--- src/rtl/frame_sequencer.sv ---
// rtl/frame_sequencer.sv - cuts a sample stream into overlapping, tagged frames
module frame_sequencer #(
  parameter int SAMPLE_WIDTH = 16,
  parameter int FRAME_LEN    = 400,
  parameter int HOP_LEN      = 160,
  parameter int IDX_WIDTH    = 16
) (
  input  logic                    clk,
  input  logic                    rst_n,
  input  logic                    enable,
  input  logic                    flush,
  input  logic                    in_valid,
  output logic                    in_ready,
  input  logic [SAMPLE_WIDTH-1:0] x_in,
  output logic                    out_valid,
  input  logic                    out_ready,
  output logic [SAMPLE_WIDTH-1:0] y_out,
  output logic                    out_first,
  output logic                    out_last,
  output logic [IDX_WIDTH-1:0]    frame_idx,
  output logic                    busy
);

  localparam int OVL    = FRAME_LEN - HOP_LEN;
  localparam int RING_D = (OVL > 0) ? OVL : 1;
  localparam int RW     = (RING_D > 1) ? $clog2(RING_D) : 1;
  localparam int PW     = (FRAME_LEN > 1) ? $clog2(FRAME_LEN) : 1;
  localparam logic [PW-1:0] POS_LAST    = PW'(FRAME_LEN - 1);
  localparam logic [PW-1:0] POS_RP_LAST = PW'(RING_D - 1);
  localparam logic [RW-1:0] PTR_LAST    = RW'(RING_D - 1);

  typedef enum logic [1:0] {S_IDLE, S_FILL, S_REPLAY, S_LIVE} state_t;

  state_t                  state, state_nxt;
  logic [PW-1:0]           pos;
  logic [RW-1:0]           wr_ptr, rd_ptr;
  logic [IDX_WIDTH-1:0]    cur_idx;
  logic [SAMPLE_WIDTH-1:0] ring [RING_D];
  logic [SAMPLE_WIDTH-1:0] src;
  logic                    can_load, live, in_xfer, load, frame_end;

  function automatic logic [RW-1:0] ptr_inc(input logic [RW-1:0] p);
    return (p == PTR_LAST) ? '0 : p + RW'(1);
  endfunction

  assign can_load  = !out_valid || out_ready;
  assign live      = (state == S_FILL) || (state == S_LIVE);
  assign in_ready  = live && can_load;
  assign in_xfer   = in_valid && in_ready;
  assign load      = in_xfer || ((state == S_REPLAY) && can_load);
  // Only live states ever carry the last sample of a frame
  assign frame_end = in_xfer && (pos == POS_LAST);
  assign src       = (state == S_REPLAY) ? ring[rd_ptr] : x_in;
  assign busy      = (state != S_IDLE);

  always_comb begin
    state_nxt = state;
    case (state)
      S_IDLE: if (enable) state_nxt = S_FILL;
      S_FILL, S_LIVE: begin
        if (frame_end) begin
          if (!enable)      state_nxt = S_IDLE;
          else if (OVL > 0) state_nxt = S_REPLAY;
          else              state_nxt = S_LIVE;
        end
      end
      S_REPLAY: if (can_load && (pos == POS_RP_LAST)) state_nxt = S_LIVE;
      default: state_nxt = S_IDLE;
    endcase
  end

  always_ff @(posedge clk or negedge rst_n) begin
    if (!rst_n)     state <= S_IDLE;
    else if (flush) state <= S_IDLE;
    else            state <= state_nxt;
  end

  always_ff @(posedge clk or negedge rst_n) begin
    if (!rst_n) begin
      out_valid <= 1'b0;
      y_out     <= '0;
      out_first <= 1'b0;
      out_last  <= 1'b0;
      frame_idx <= '0;
      pos       <= '0;
      wr_ptr    <= '0;
      rd_ptr    <= '0;
      cur_idx   <= '0;
    end else if (flush) begin
      out_valid <= 1'b0;
      y_out     <= '0;
      out_first <= 1'b0;
      out_last  <= 1'b0;
      frame_idx <= '0;
      pos       <= '0;
      wr_ptr    <= '0;
      rd_ptr    <= '0;
      cur_idx   <= '0;
    end else begin
      if (state == S_IDLE) begin
        pos     <= '0;
        cur_idx <= '0;
      end
      if (in_xfer && (OVL > 0)) wr_ptr <= ptr_inc(wr_ptr);
      if (load) begin
        y_out     <= src;
        out_first <= (pos == '0);
        out_last  <= (pos == POS_LAST);
        frame_idx <= cur_idx;
        out_valid <= 1'b1;
        pos       <= (pos == POS_LAST) ? '0 : pos + PW'(1);
        if (state == S_REPLAY) rd_ptr <= ptr_inc(rd_ptr);
        // Replay starts at the oldest entry, i.e. just past this cycle's write
        if (frame_end) begin
          rd_ptr  <= ptr_inc(wr_ptr);
          cur_idx <= cur_idx + IDX_WIDTH'(1);
        end
      end else if (out_ready) begin
        out_valid <= 1'b0;
      end
    end
  end

  always_ff @(posedge clk) begin
    if (in_xfer && !flush) ring[wr_ptr] <= x_in;
  end

endmodule

--- config.mk ---
export PLATFORM = asap7
export DESIGN_NAME = frame_sequencer
export DESIGN_NICKNAME = d
export VERILOG_FILES = /design/src/rtl/frame_sequencer.sv
export SDC_FILE = /design/constraint.sdc
export NUM_CORES = 2
export LEC_CHECK = 0
export ABC_AREA = 1
export BUFFER_PORTS_ARGS = -buffer_cell BUFx2_ASAP7_75t_R
export CAP_MARGIN = 20
export CORE_MARGIN = 1.5
export CORE_UTILIZATION = 65
export CORNER = TC
export CTS_CLUSTER_DIAMETER = 25
export CTS_CLUSTER_SIZE = 25
export DETAILED_ROUTE_END_ITERATION = 10
export PLACE_DENSITY_LB_ADDON = 0.2
export SLEW_MARGIN = 20
export SYNTH_ARGS = -nofsm -noshare
export SYNTH_HDL_FRONTEND = slang
export SYNTH_SLANG_ARGS = --single-unit
--- constraint.sdc ---
# times in ps, capacitances in fF
create_clock -name clk -period 1095 [get_ports clk]
set_input_delay 109.5 -clock clk [delete_from_list [all_inputs] [get_ports clk]]
set_output_delay 109.5 -clock clk [all_outputs]
set_load 0.5 [all_outputs]
--- asap7_excerpts/config.mk ---
# Excerpt of asap7/config.mk
# A value set with ?= is a default, which the design's own settings replace.
export DONT_USE_CELLS          = *x1p*_ASAP7* *xp*_ASAP7*
export DONT_USE_CELLS          += SDF* ICG*
export PLACE_DENSITY ?= 0.60
export MIN_ROUTING_LAYER       ?= M2
export MIN_CLK_ROUTING_LAYER   ?= M4
export MAX_ROUTING_LAYER       ?= M7
--- asap7_excerpts/tech.lef ---
# Excerpt of asap7/lef/asap7_tech_1x_201209.lef
LAYER M2
  TYPE ROUTING ;
  DIRECTION HORIZONTAL ;
  WIDTH 0.018 ;
  PITCH 0.045 0.036 ;
END M2
LAYER M3
  TYPE ROUTING ;
  DIRECTION VERTICAL ;
  PITCH 0.036 ;
  WIDTH 0.018 ;
END M3
LAYER M4
  TYPE ROUTING ;
  DIRECTION HORIZONTAL ;
  PITCH 0.048 ;
  WIDTH 0.024 ;
END M4
LAYER M5
  TYPE ROUTING ;
  DIRECTION VERTICAL ;
  PITCH 0.048 ;
  WIDTH 0.024 ;
END M5
LAYER M6
  TYPE ROUTING ;
  DIRECTION HORIZONTAL ;
  PITCH 0.064 ;
  WIDTH 0.032 ;
END M6
LAYER M7
  TYPE ROUTING ;
  DIRECTION VERTICAL ;
  PITCH 0.064 ;
  WIDTH 0.032 ;
  TYPE ROUTING ;
  DIRECTION VERTICAL ;
END M7
# Excerpt of asap7/lef/asap7sc7p5t_28_R_1x_220121a.lef
SITE asap7sc7p5t
  CLASS CORE ;
  SIZE 0.054 BY 0.270 ;
END asap7sc7p5t
--- asap7_excerpts/setRC.tcl ---
# Excerpt of asap7/setRC.tcl
# kohm/um and fF/um, for estimates until the routed wires are extracted.
set_layer_rc -layer M2 -resistance 4.62311E-02 -capacitance 1.84542E-01
set_layer_rc -layer M3 -resistance 3.63251E-02 -capacitance 1.53955E-01
set_layer_rc -layer M4 -resistance 2.03083E-02 -capacitance 1.89434E-01
set_layer_rc -layer M5 -resistance 1.93005E-02 -capacitance 1.71593E-01
set_layer_rc -layer M6 -resistance 1.18619E-02 -capacitance 1.76146E-01
set_layer_rc -layer M7 -resistance 1.25311E-02 -capacitance 1.47030E-01
set_wire_rc -signal -resistance 3.23151E-02 -capacitance 1.73323E-01
set_wire_rc -clock -resistance 5.13971E-02 -capacitance 1.44549E-01
--- asap7_excerpts/cells.lib ---
/* Parts of the Liberty data used for synthesis and timing (excerpt, values as in the source). It
   holds, for a selection of cell families, the type with the most instances after synthesis. Some
   cells of the worst setup path after layout are included. Some of that path's arcs have their
   delay table, in full. Of an arc's conditions, only those that set its delay on the path are kept.
   Further tables are examples, with their first few index points only. All files have the units and
   conditions of the first. Everything else is left out. */
/* asap7/lib/NLDM/asap7sc7p5t_AO_RVT_TT_nldm_211120.lib.gz */
library (asap7sc7p5t_AO_RVT_TT_nldm_211120) {
  delay_model : table_lookup;
  capacitive_load_unit (1,ff);
  leakage_power_unit : "1pW";
  time_unit : "1ps";
  voltage_unit : "1V";
  nom_temperature : 25;
  nom_voltage : 0.7;
  operating_conditions (PVT_0P7V_25C) {
    process : 1;
    temperature : 25;
    voltage : 0.7;
  }
  lu_table_template (delay_template_7x7_x1) {
    variable_1 : input_net_transition;
    variable_2 : total_output_net_capacitance;
  }
  cell (AO21x1_ASAP7_75t_R) {
    area : 0.08748;
    leakage_power () {
      value : 121.333;
    }
    pin (Y) {
      direction : output;
      function : "(A1 * A2) + (B)";
      max_capacitance : 46.08;
      timing () {
        related_pin : "B";
        timing_sense : positive_unate;
        timing_type : combinational;
        when : "(!A1 * A2)";
        cell_fall (delay_template_7x7_x1) {
          index_1 ("5, 10, 20, 40, 80, 160, 320");
          index_2 ("0.72, 1.44, 2.88, 5.76, 11.52, 23.04, 46.08");
          values ( \
            "20.81, 23.8612, 29.1279, 38.7999, 57.5879, 94.9455, 169.559", \
            "22.0584, 25.1099, 30.3734, 40.0511, 58.8442, 96.2096, 170.819", \
            "24.6174, 27.6486, 32.9208, 42.6057, 61.4042, 98.7667, 173.379", \
            "28.9417, 32.0751, 37.433, 47.1668, 65.987, 103.329, 177.942", \
            "35.149, 38.4277, 43.9538, 53.8348, 72.8262, 110.203, 184.794", \
            "44.1108, 47.6239, 53.3742, 63.4855, 82.4563, 120.003, 194.66", \
            "57.3373, 61.3034, 67.5283, 77.9373, 96.9572, 134.506, 209.271" \
          );
        }
      }
    }
    pin (A1) {
      direction : input;
      capacitance : 0.556025;
    }
    pin (A2) {
      direction : input;
      capacitance : 0.57002;
    }
    pin (B) {
      direction : input;
      capacitance : 0.570737;
    }
  }
}
/* asap7/lib/NLDM/asap7sc7p5t_INVBUF_RVT_TT_nldm_220122.lib.gz */
library (asap7sc7p5t_INVBUF_RVT_TT_nldm_211120) {
  lu_table_template (delay_template_7x7_x1) {
    variable_1 : input_net_transition;
    variable_2 : total_output_net_capacitance;
  }
  cell (BUFx3_ASAP7_75t_R) {
    area : 0.08748;
    pin (Y) {
      direction : output;
      function : "A";
      max_capacitance : 92.16;
      timing () {
        related_pin : "A";
        timing_sense : positive_unate;
        timing_type : combinational;
        cell_fall (delay_template_7x7_x1) {
          index_1 ("5, 10, 20, 40, 80, 160, 320");
          index_2 ("1.44, 2.88, 5.76, 11.52, 23.04, 46.08, 92.16");
          values ( \
            "16.6395, 18.8667, 22.6254, 29.2754, 41.9648, 67.0208, 116.975", \
            "18.3329, 20.5664, 24.3236, 30.9962, 43.6936, 68.7655, 118.733", \
            "22.0225, 24.2364, 27.9728, 34.4761, 47.1618, 72.2073, 122.171", \
            "28.2286, 30.5576, 34.4179, 41.1153, 53.6814, 78.6843, 128.637", \
            "36.802, 39.3076, 43.3931, 50.3196, 63.009, 88.0221, 137.98", \
            "48.5232, 51.374, 55.7983, 62.9923, 75.8811, 100.929, 150.946", \
            "64.3952, 67.6884, 72.6856, 80.5673, 93.6845, 118.575, 168.232" \
          );
        }
      }
    }
    pin (A) {
      direction : input;
      capacitance : 0.62959;
    }
  }
}
/* asap7/lib/NLDM/asap7sc7p5t_OA_RVT_TT_nldm_211120.lib.gz */
library (asap7sc7p5t_OA_RVT_TT_nldm_211120) {
  lu_table_template (delay_template_7x7_x1) {
    variable_1 : input_net_transition;
    variable_2 : total_output_net_capacitance;
  }
  cell (OA21x2_ASAP7_75t_R) {
    area : 0.10206;
    leakage_power () {
      value : 177.822;
    }
    pin (Y) {
      direction : output;
      function : "(A1 * B) + (A2 * B)";
      max_capacitance : 92.16;
    }
    pin (A1) {
      direction : input;
      capacitance : 0.554684;
    }
    pin (A2) {
      direction : input;
      capacitance : 0.584891;
    }
    pin (B) {
      direction : input;
      capacitance : 0.572654;
    }
  }
  cell (OAI21x1_ASAP7_75t_R) {
    area : 0.11664;
    pin (Y) {
      direction : output;
      function : "(!A1 * !A2) + (!B)";
      max_capacitance : 46.08;
      timing () {
        related_pin : "A2";
        timing_sense : negative_unate;
        timing_type : combinational;
        cell_fall (delay_template_7x7_x1) {
          index_1 ("5, 10, 20, 40, 80, 160, 320");
          index_2 ("0.72, 1.44, 2.88, 5.76, 11.52, 23.04, 46.08");
          values ( \
            "7.93771, 10.0274, 14.1564, 22.3488, 38.6922, 71.3622, 136.674", \
            "9.15038, 11.2579, 15.4091, 23.6117, 39.9646, 72.624, 137.934", \
            "11.1191, 13.4981, 17.8524, 26.0543, 42.4635, 75.1129, 140.378", \
            "14.0621, 16.9359, 21.9755, 30.9006, 47.2554, 79.7916, 145.194", \
            "17.9028, 21.7487, 28.0838, 38.6772, 56.7831, 89.4328, 155.082", \
            "22.6691, 27.8013, 36.4449, 50.1675, 72.1214, 108.749, 174.267", \
            "28.2211, 35.3071, 47.0391, 65.5644, 94.2023, 138.655, 212.516" \
          );
        }
      }
    }
    pin (A1) {
      direction : input;
      capacitance : 1.1124;
    }
    pin (A2) {
      direction : input;
      capacitance : 0.952497;
    }
    pin (B) {
      direction : input;
      capacitance : 1.25069;
    }
  }
}
/* asap7/lib/NLDM/asap7sc7p5t_SEQ_RVT_TT_nldm_220123.lib */
library (asap7sc7p5t_SEQ_RVT_TT_nldm_220123) {
  power_lut_template (passive_power_template_7x1) {
    variable_1 : input_transition_time;
  }
  cell (DFFHQNx1_ASAP7_75t_R) {
    area : 0.2916;
    leakage_power () {
      value : 229.737;
    }
    pin (QN) {
      direction : output;
      function : "IQN";
      max_capacitance : 46.08;
    }
    pin (CLK) {
      direction : input;
      capacitance : 0.474736;
      internal_power () {
        when : "(!D * !QN)";
        fall_power (passive_power_template_7x1) {
          index_1 ("5, 10");
          values ( \
            "0.573837, 0.570405" \
          );
        }
      }
    }
    pin (D) {
      direction : input;
      capacitance : 0.558822;
    }
    ff (IQN,IQNN) {
      clocked_on : "CLK";
      next_state : "!D";
    }
  }
}
/* asap7/lib/NLDM/asap7sc7p5t_SIMPLE_RVT_TT_nldm_211120.lib.gz */
library (asap7sc7p5t_SIMPLE_RVT_TT_nldm_211120) {
  power_lut_template (power_template_7x7_x1) {
    variable_1 : input_transition_time;
    variable_2 : total_output_net_capacitance;
  }
  cell (NAND2x1_ASAP7_75t_R) {
    area : 0.08748;
    leakage_power () {
      value : 91.2355;
    }
    pin (Y) {
      direction : output;
      function : "(!A) + (!B)";
      max_capacitance : 46.08;
    }
    pin (A) {
      direction : input;
      capacitance : 0.990183;
    }
    pin (B) {
      direction : input;
      capacitance : 0.990331;
    }
  }
  cell (NOR2x1_ASAP7_75t_R) {
    area : 0.08748;
    leakage_power () {
      value : 82.0628;
    }
    pin (Y) {
      direction : output;
      function : "(!A * !B)";
      max_capacitance : 46.08;
      internal_power () {
        related_pin : "B";
        rise_power (power_template_7x7_x1) {
          index_1 ("5, 10");
          index_2 ("0.72, 1.44");
          values ( \
            "0.228081, 0.232551", \
            "0.22085, 0.227728" \
          );
        }
      }
    }
    pin (A) {
      direction : input;
      capacitance : 1.00136;
    }
    pin (B) {
      direction : input;
      capacitance : 1.01718;
    }
  }
}
### The excerpt's cells in the synthesized netlist

Cells by type:

| cell type | count | total area (um^2) |
|---|---|---|
| DFFHQNx1 | 3840 | 1119.744 |
| NOR2x1 | 2870 | 251.068 |
| AO21x1 | 2772 | 242.495 |
| NAND2x1 | 2308 | 201.904 |
| OA21x2 | 2165 | 220.960 |
| OAI21x1 | 1357 | 158.280 |
| BUFx3 | 251 | 21.957 |
| other types (38) | 5276 | 517.590 |
| all cells | 20839 | 2733.998 |

### Worst setup path after layout, arc by arc

With extracted wires. A load is pins plus wire; the timer also models wire resistance, so a delay can differ from the table's value at that load.

| launch | value |
|---|---|
| kind | reg-to-reg |
| clock arrival at the launching flip-flop | 135.5 ps |

Arcs:

| cell type | arc | transitions | input wire delay (ps) | slew at the input (ps) | fanout | output load (fF) | cell delay (ps) |
|---|---|---|---|---|---|---|---|
| DFFASRHQNx1 | CLK->QN | rise->rise | 0.0 | 18.1 | 12 | 18.00 | 131.6 |
| INVx8 | A->Y | rise->fall | 2.8 | 175.9 | 22 | 31.46 | 49.3 |
| BUFx24 | A->Y | fall->fall | 7.9 | 76.2 | 48 | 57.59 | 48.9 |
| BUFx3 | A->Y | fall->fall | 49.4 | 156.9 | 37 | 43.69 | 90.3 |
| BUFx3 | A->Y | fall->fall | 8.6 | 119.8 | 45 | 45.48 | 90.2 |
| AO21x1 | B->Y | fall->fall | 6.3 | 118.8 | 1 | 1.20 | 41.7 |
| AOI21x1 | B->Y | fall->rise | 0.1 | 15.3 | 1 | 1.18 | 15.3 |
| OAI21x1 | A2->Y | rise->fall | 0.1 | 34.2 | 1 | 1.04 | 14.4 |
| AOI21x1 | A2->Y | fall->rise | 0.1 | 39.1 | 1 | 1.32 | 20.5 |
| OAI21x1 | A2->Y | rise->fall | 0.2 | 47.1 | 1 | 6.37 | 32.5 |
| AOI21x1 | A1->Y | fall->rise | 4.2 | 69.4 | 1 | 2.75 | 31.2 |
| OAI21x1 | A2->Y | rise->fall | 0.8 | 60.2 | 1 | 1.29 | 18.6 |
| NAND2x1 | B->Y | fall->rise | 0.1 | 46.8 | 1 | 1.09 | 21.4 |
| AOI21x1 | A2->Y | rise->fall | 0.1 | 22.8 | 1 | 1.12 | 12.7 |
| OAI21x1 | A2->Y | fall->rise | 0.1 | 34.5 | 1 | 0.64 | 16.4 |

| end of the path | value |
|---|---|
| arrival | 851.6 ps |
| data required time | 1202.3 ps |
| slack | 350.7 ps |

==> results.cfg <==
[sta]
worst_pin_slew_ps = 318
fin_crit_sh_pct = 68.0
fin_setup_tns_ps = 0
finalCriticalPeriod_ps = 744
hold_viol = 0
slew_violations = 0
fin_skew_ps = 18.3
hold_slack_ps = 13.8
relSlewSlack_pct = 0.598
rsz0062_at_grt = false
finalSetupViolCount = 0
timing.fmax_ghz = 1.34

[placement]
place_hpwl_um = 39400
io_buffers = 58
place_congestion = 0.590
dp_cells = 20122

[routing]
antenna_left = 0
drc = 0
wl_um = 67100
dr.pass1.iters = 4
vias = 183254
drt_iter0_drc = 3636
wl_per_cell_um = 3.30
vias_per_cell = 9.00

[pwr]
power.leakage_nw = 2700
powerDensity_nw_per_um2 = 3360
max-vdd-ir-drop_mv = 3.16
power_mw = 9.18

[critical_path]
rrSetupSlack_ps = 351
crit_chain = INVx8 > BUFx24 > BUFx3 > BUFx3 > AO21x1 > AOI21x1 > OAI21x1 > AOI21x1 > OAI21x1 > AOI21x1 > OAI21x1 > NAND2x1 > AOI21x1 > OAI21x1
crit_path_end_kind = flop
critPathKind = reg -> reg
critPathTopFamily = buffers and inverters
cp_max_fo = 48
cp.arrival_ps = 852
crit_slowest_cell = DFFASRHQNx1
max_stage_delay_ps = 132
worst_setup_path_start_kind = flop
cp.required_ps = 1202
critPathBufInv = 4
r2r-start = rd_ptr[1]
r2r_end = y_out[9]
worstRegToRegCells = 14

[yosys]
ys_types = 45
synth_compound_area_share_pct = 31.2
syn-cell-area_um2 = 2730
yosysWarnings = 1
yosys.area_share.simple_pct = 19.4
synth_comb_area_leader = compound AO/OA/AOI/OAI gates
synth_fa_ha_area_share_pct = 0
synth_ff_type = DFFHQNx1
syn_area_per_cell_um2 = 0.131
synth-xor-area-share_pct = 0.0821
ys_async_sr_fraction_pct = 1.99
syn_inst = 20839
seq_area_frac_synth_pct = 42.0
ys_ff_latch = 3918

[hold_path]
worstHoldStart = x_in[5]
min_path_cells = 2
holdPathEnd = ring[175][5]
hold_path.class = in -> reg

[layout]
final_cells = 20356
antenna_cells = 0
area_growth_pct = 0.0926
num-fill-cells = 21459
drive_above_1_share_pct = 17.0
nNetsFinal = 19638

[flow_run]
maxCapViolCount = 0

[global_route]
grt-ovfl-total = 0
grt_max_degree = 127
grt_usage_pct = 16.8
grt_pass1_wl_um = 97000
first_global_vias = 156002

[status]
status = completed

[floorplan]
die_height_um = 67.9
pin_count = 59
core_area_um2 = 4180
die_w_um = 67.9
dieArea_um2 = 4600
initial_core_util_pct = 65.4
core.rowCount = 239

[clocking]
root_buffer = BUFx16f
cts_resized = 0
clk_pin_slew_ps = 19
cts_tree = done
cts_buffers = 178
cts.sinks = 3918
htree_levels = 4
clockBufferDepth = 4
clkLatencyLatePin_ps = 138
==> final cells by class <==
cell class | count | area [um^2] | share of cell area, %
Clock buffer | 195 | 78.9 | 2.88
Tap cell | 719 | 21.0 | 0.766
Multi-Input combinational cell | 13984 | 1380 | 50.6
Tie cell | 78 | 3.41 | 0.125
Clock inverter | 6 | 1.43 | 0.0522
Sequential cell | 3918 | 1150 | 42.0
Timing Repair Buffer | 477 | 54.4 | 1.99
Inverter | 979 | 43.6 | 1.59
==> layer usage <==
layer	up-vias	wire length (um)	track usage [%]
M1	66188	-	-
M2	102994	23300	40.5
M7	-	57	0.110
M4	839	10200	4.88
M5	30	1490	2.39
M6	10	33	0.0304
M3	13193	32100	34.1
==> power breakdown <==
group / switching (mW) / internal (mW) / total [mW]
Sequential: 0.0210 / 4.21 / 4.24
Combinational: 1.20 / 0.700 / 1.90
Clock: 1.41 / 1.64 / 3.05
==> worst max path at each step <==
stage	start	to	slack, ps	cells after the start
final	rd_ptr[1]	y_out[9]	351	14
after global routing	rd_ptr[1]	y_out[11]	341	14
after detailed placement	rd_ptr[1]	y_out[4]	338	14
after floorplan	out_ready	ring[18][12]	696	13
after global placement	rd_ptr[1]	y_out[4]	353	14
after CTS	rd_ptr[1]	y_out[4]	323	14
==> metrics by stage <==
stage               util (%)  setup WS (ps)  instance area (um^2)
detailed placement      63.3            338                  2650
CTS                     65.3            323                  2730
global placement        63.3            353                  2650
finish                  65.4            351                  2740
floorplan                  -            696                  2740
global route            65.4            341                  2740
==> synth_stat cells (18+ instances only) <==
library cell	instances	area share [%]
DFFHQNx1	3840	41
AO22x1	37	0.18
AND3x1	146	0.47
OR3x1	69	0.22
OR2x2	44	0.14
BUFx4f	23	0.098
BUFx5	26	0.11
AOI211x1	195	1.2
AND2x2	262	0.84
AOI22x1	33	0.18
AND2x4	18	0.096
NAND2x2	59	0.31
BUFx6f	71	0.38
OAI21x1	1357	5.8
INVx1	976	1.6
DFFASRHQNx1	78	1.1
NAND2x1	2308	7.4
OAI22x1	314	1.7
AO32x1	19	0.081
AO21x1	2772	8.9
BUFx3	251	0.80
BUFx2	1536	4.1
OA22x2	38	0.20
BUFx4	36	0.13
NOR2x2	24	0.13
NOR2x1	2870	9.2
AOI21x1	1090	4.7
NOR3x1	76	0.45
OA21x2	2165	8.1
==> layout by cell type (no fill, tap or decap), types with 18 or more instances in the layout <==
cell type	count
DFFASRHQNx1	78
BUFx24	182
OR2x2	44
NOR2x1	2870
INVx1	961
BUFx2	70
AOI22x1	33
DFFHQNx1	3840
NOR3x1	76
AOI21x1	1090
TIEHIx1	78
AO22x1	37
NOR2x2	24
OA21x2	2165
AO21x1	2772
OAI22x1	314
BUFx3	298
OAI21x1	1357
OA22x2	38
AND3x1	146
AND2x2	262
BUFx10	24
AND2x4	18
NAND2x2	61
NAND2x1	2306
BUFx6f	70
OR3x1	69
AOI211x1	195
BUFx16f	19
AO32x1	19
==> what timing repair did <==
item / 4_1_cts / 5_1_grt
setup buffers: 0 / 0
endpoints found under the hold margin: 162 / 0
hold buffers: 17 / 0
==> registers in the layout, indices dropped and copies added, names as in the netlist <==
register	cells
y_out	16
rd_ptr	8
state	2
pos	9
frame_idx	16
wr_ptr	8
out_valid	1
out_last	1
ring	3840
out_first	1
cur_idx	16
==> logic make-up after synthesis <==
| kind of cell | count (synthesis) |
|---|---|
| flip-flops | 3918 |
| buffers and inverters | 2936 |
| AO/OA/AOI/OAI | 8062 |
| other | 1 |
| AND/OR/NAND/NOR | 5908 |
| XOR/XNOR | 14 |
Note: power is estimated with default switching activity, not from simulation.
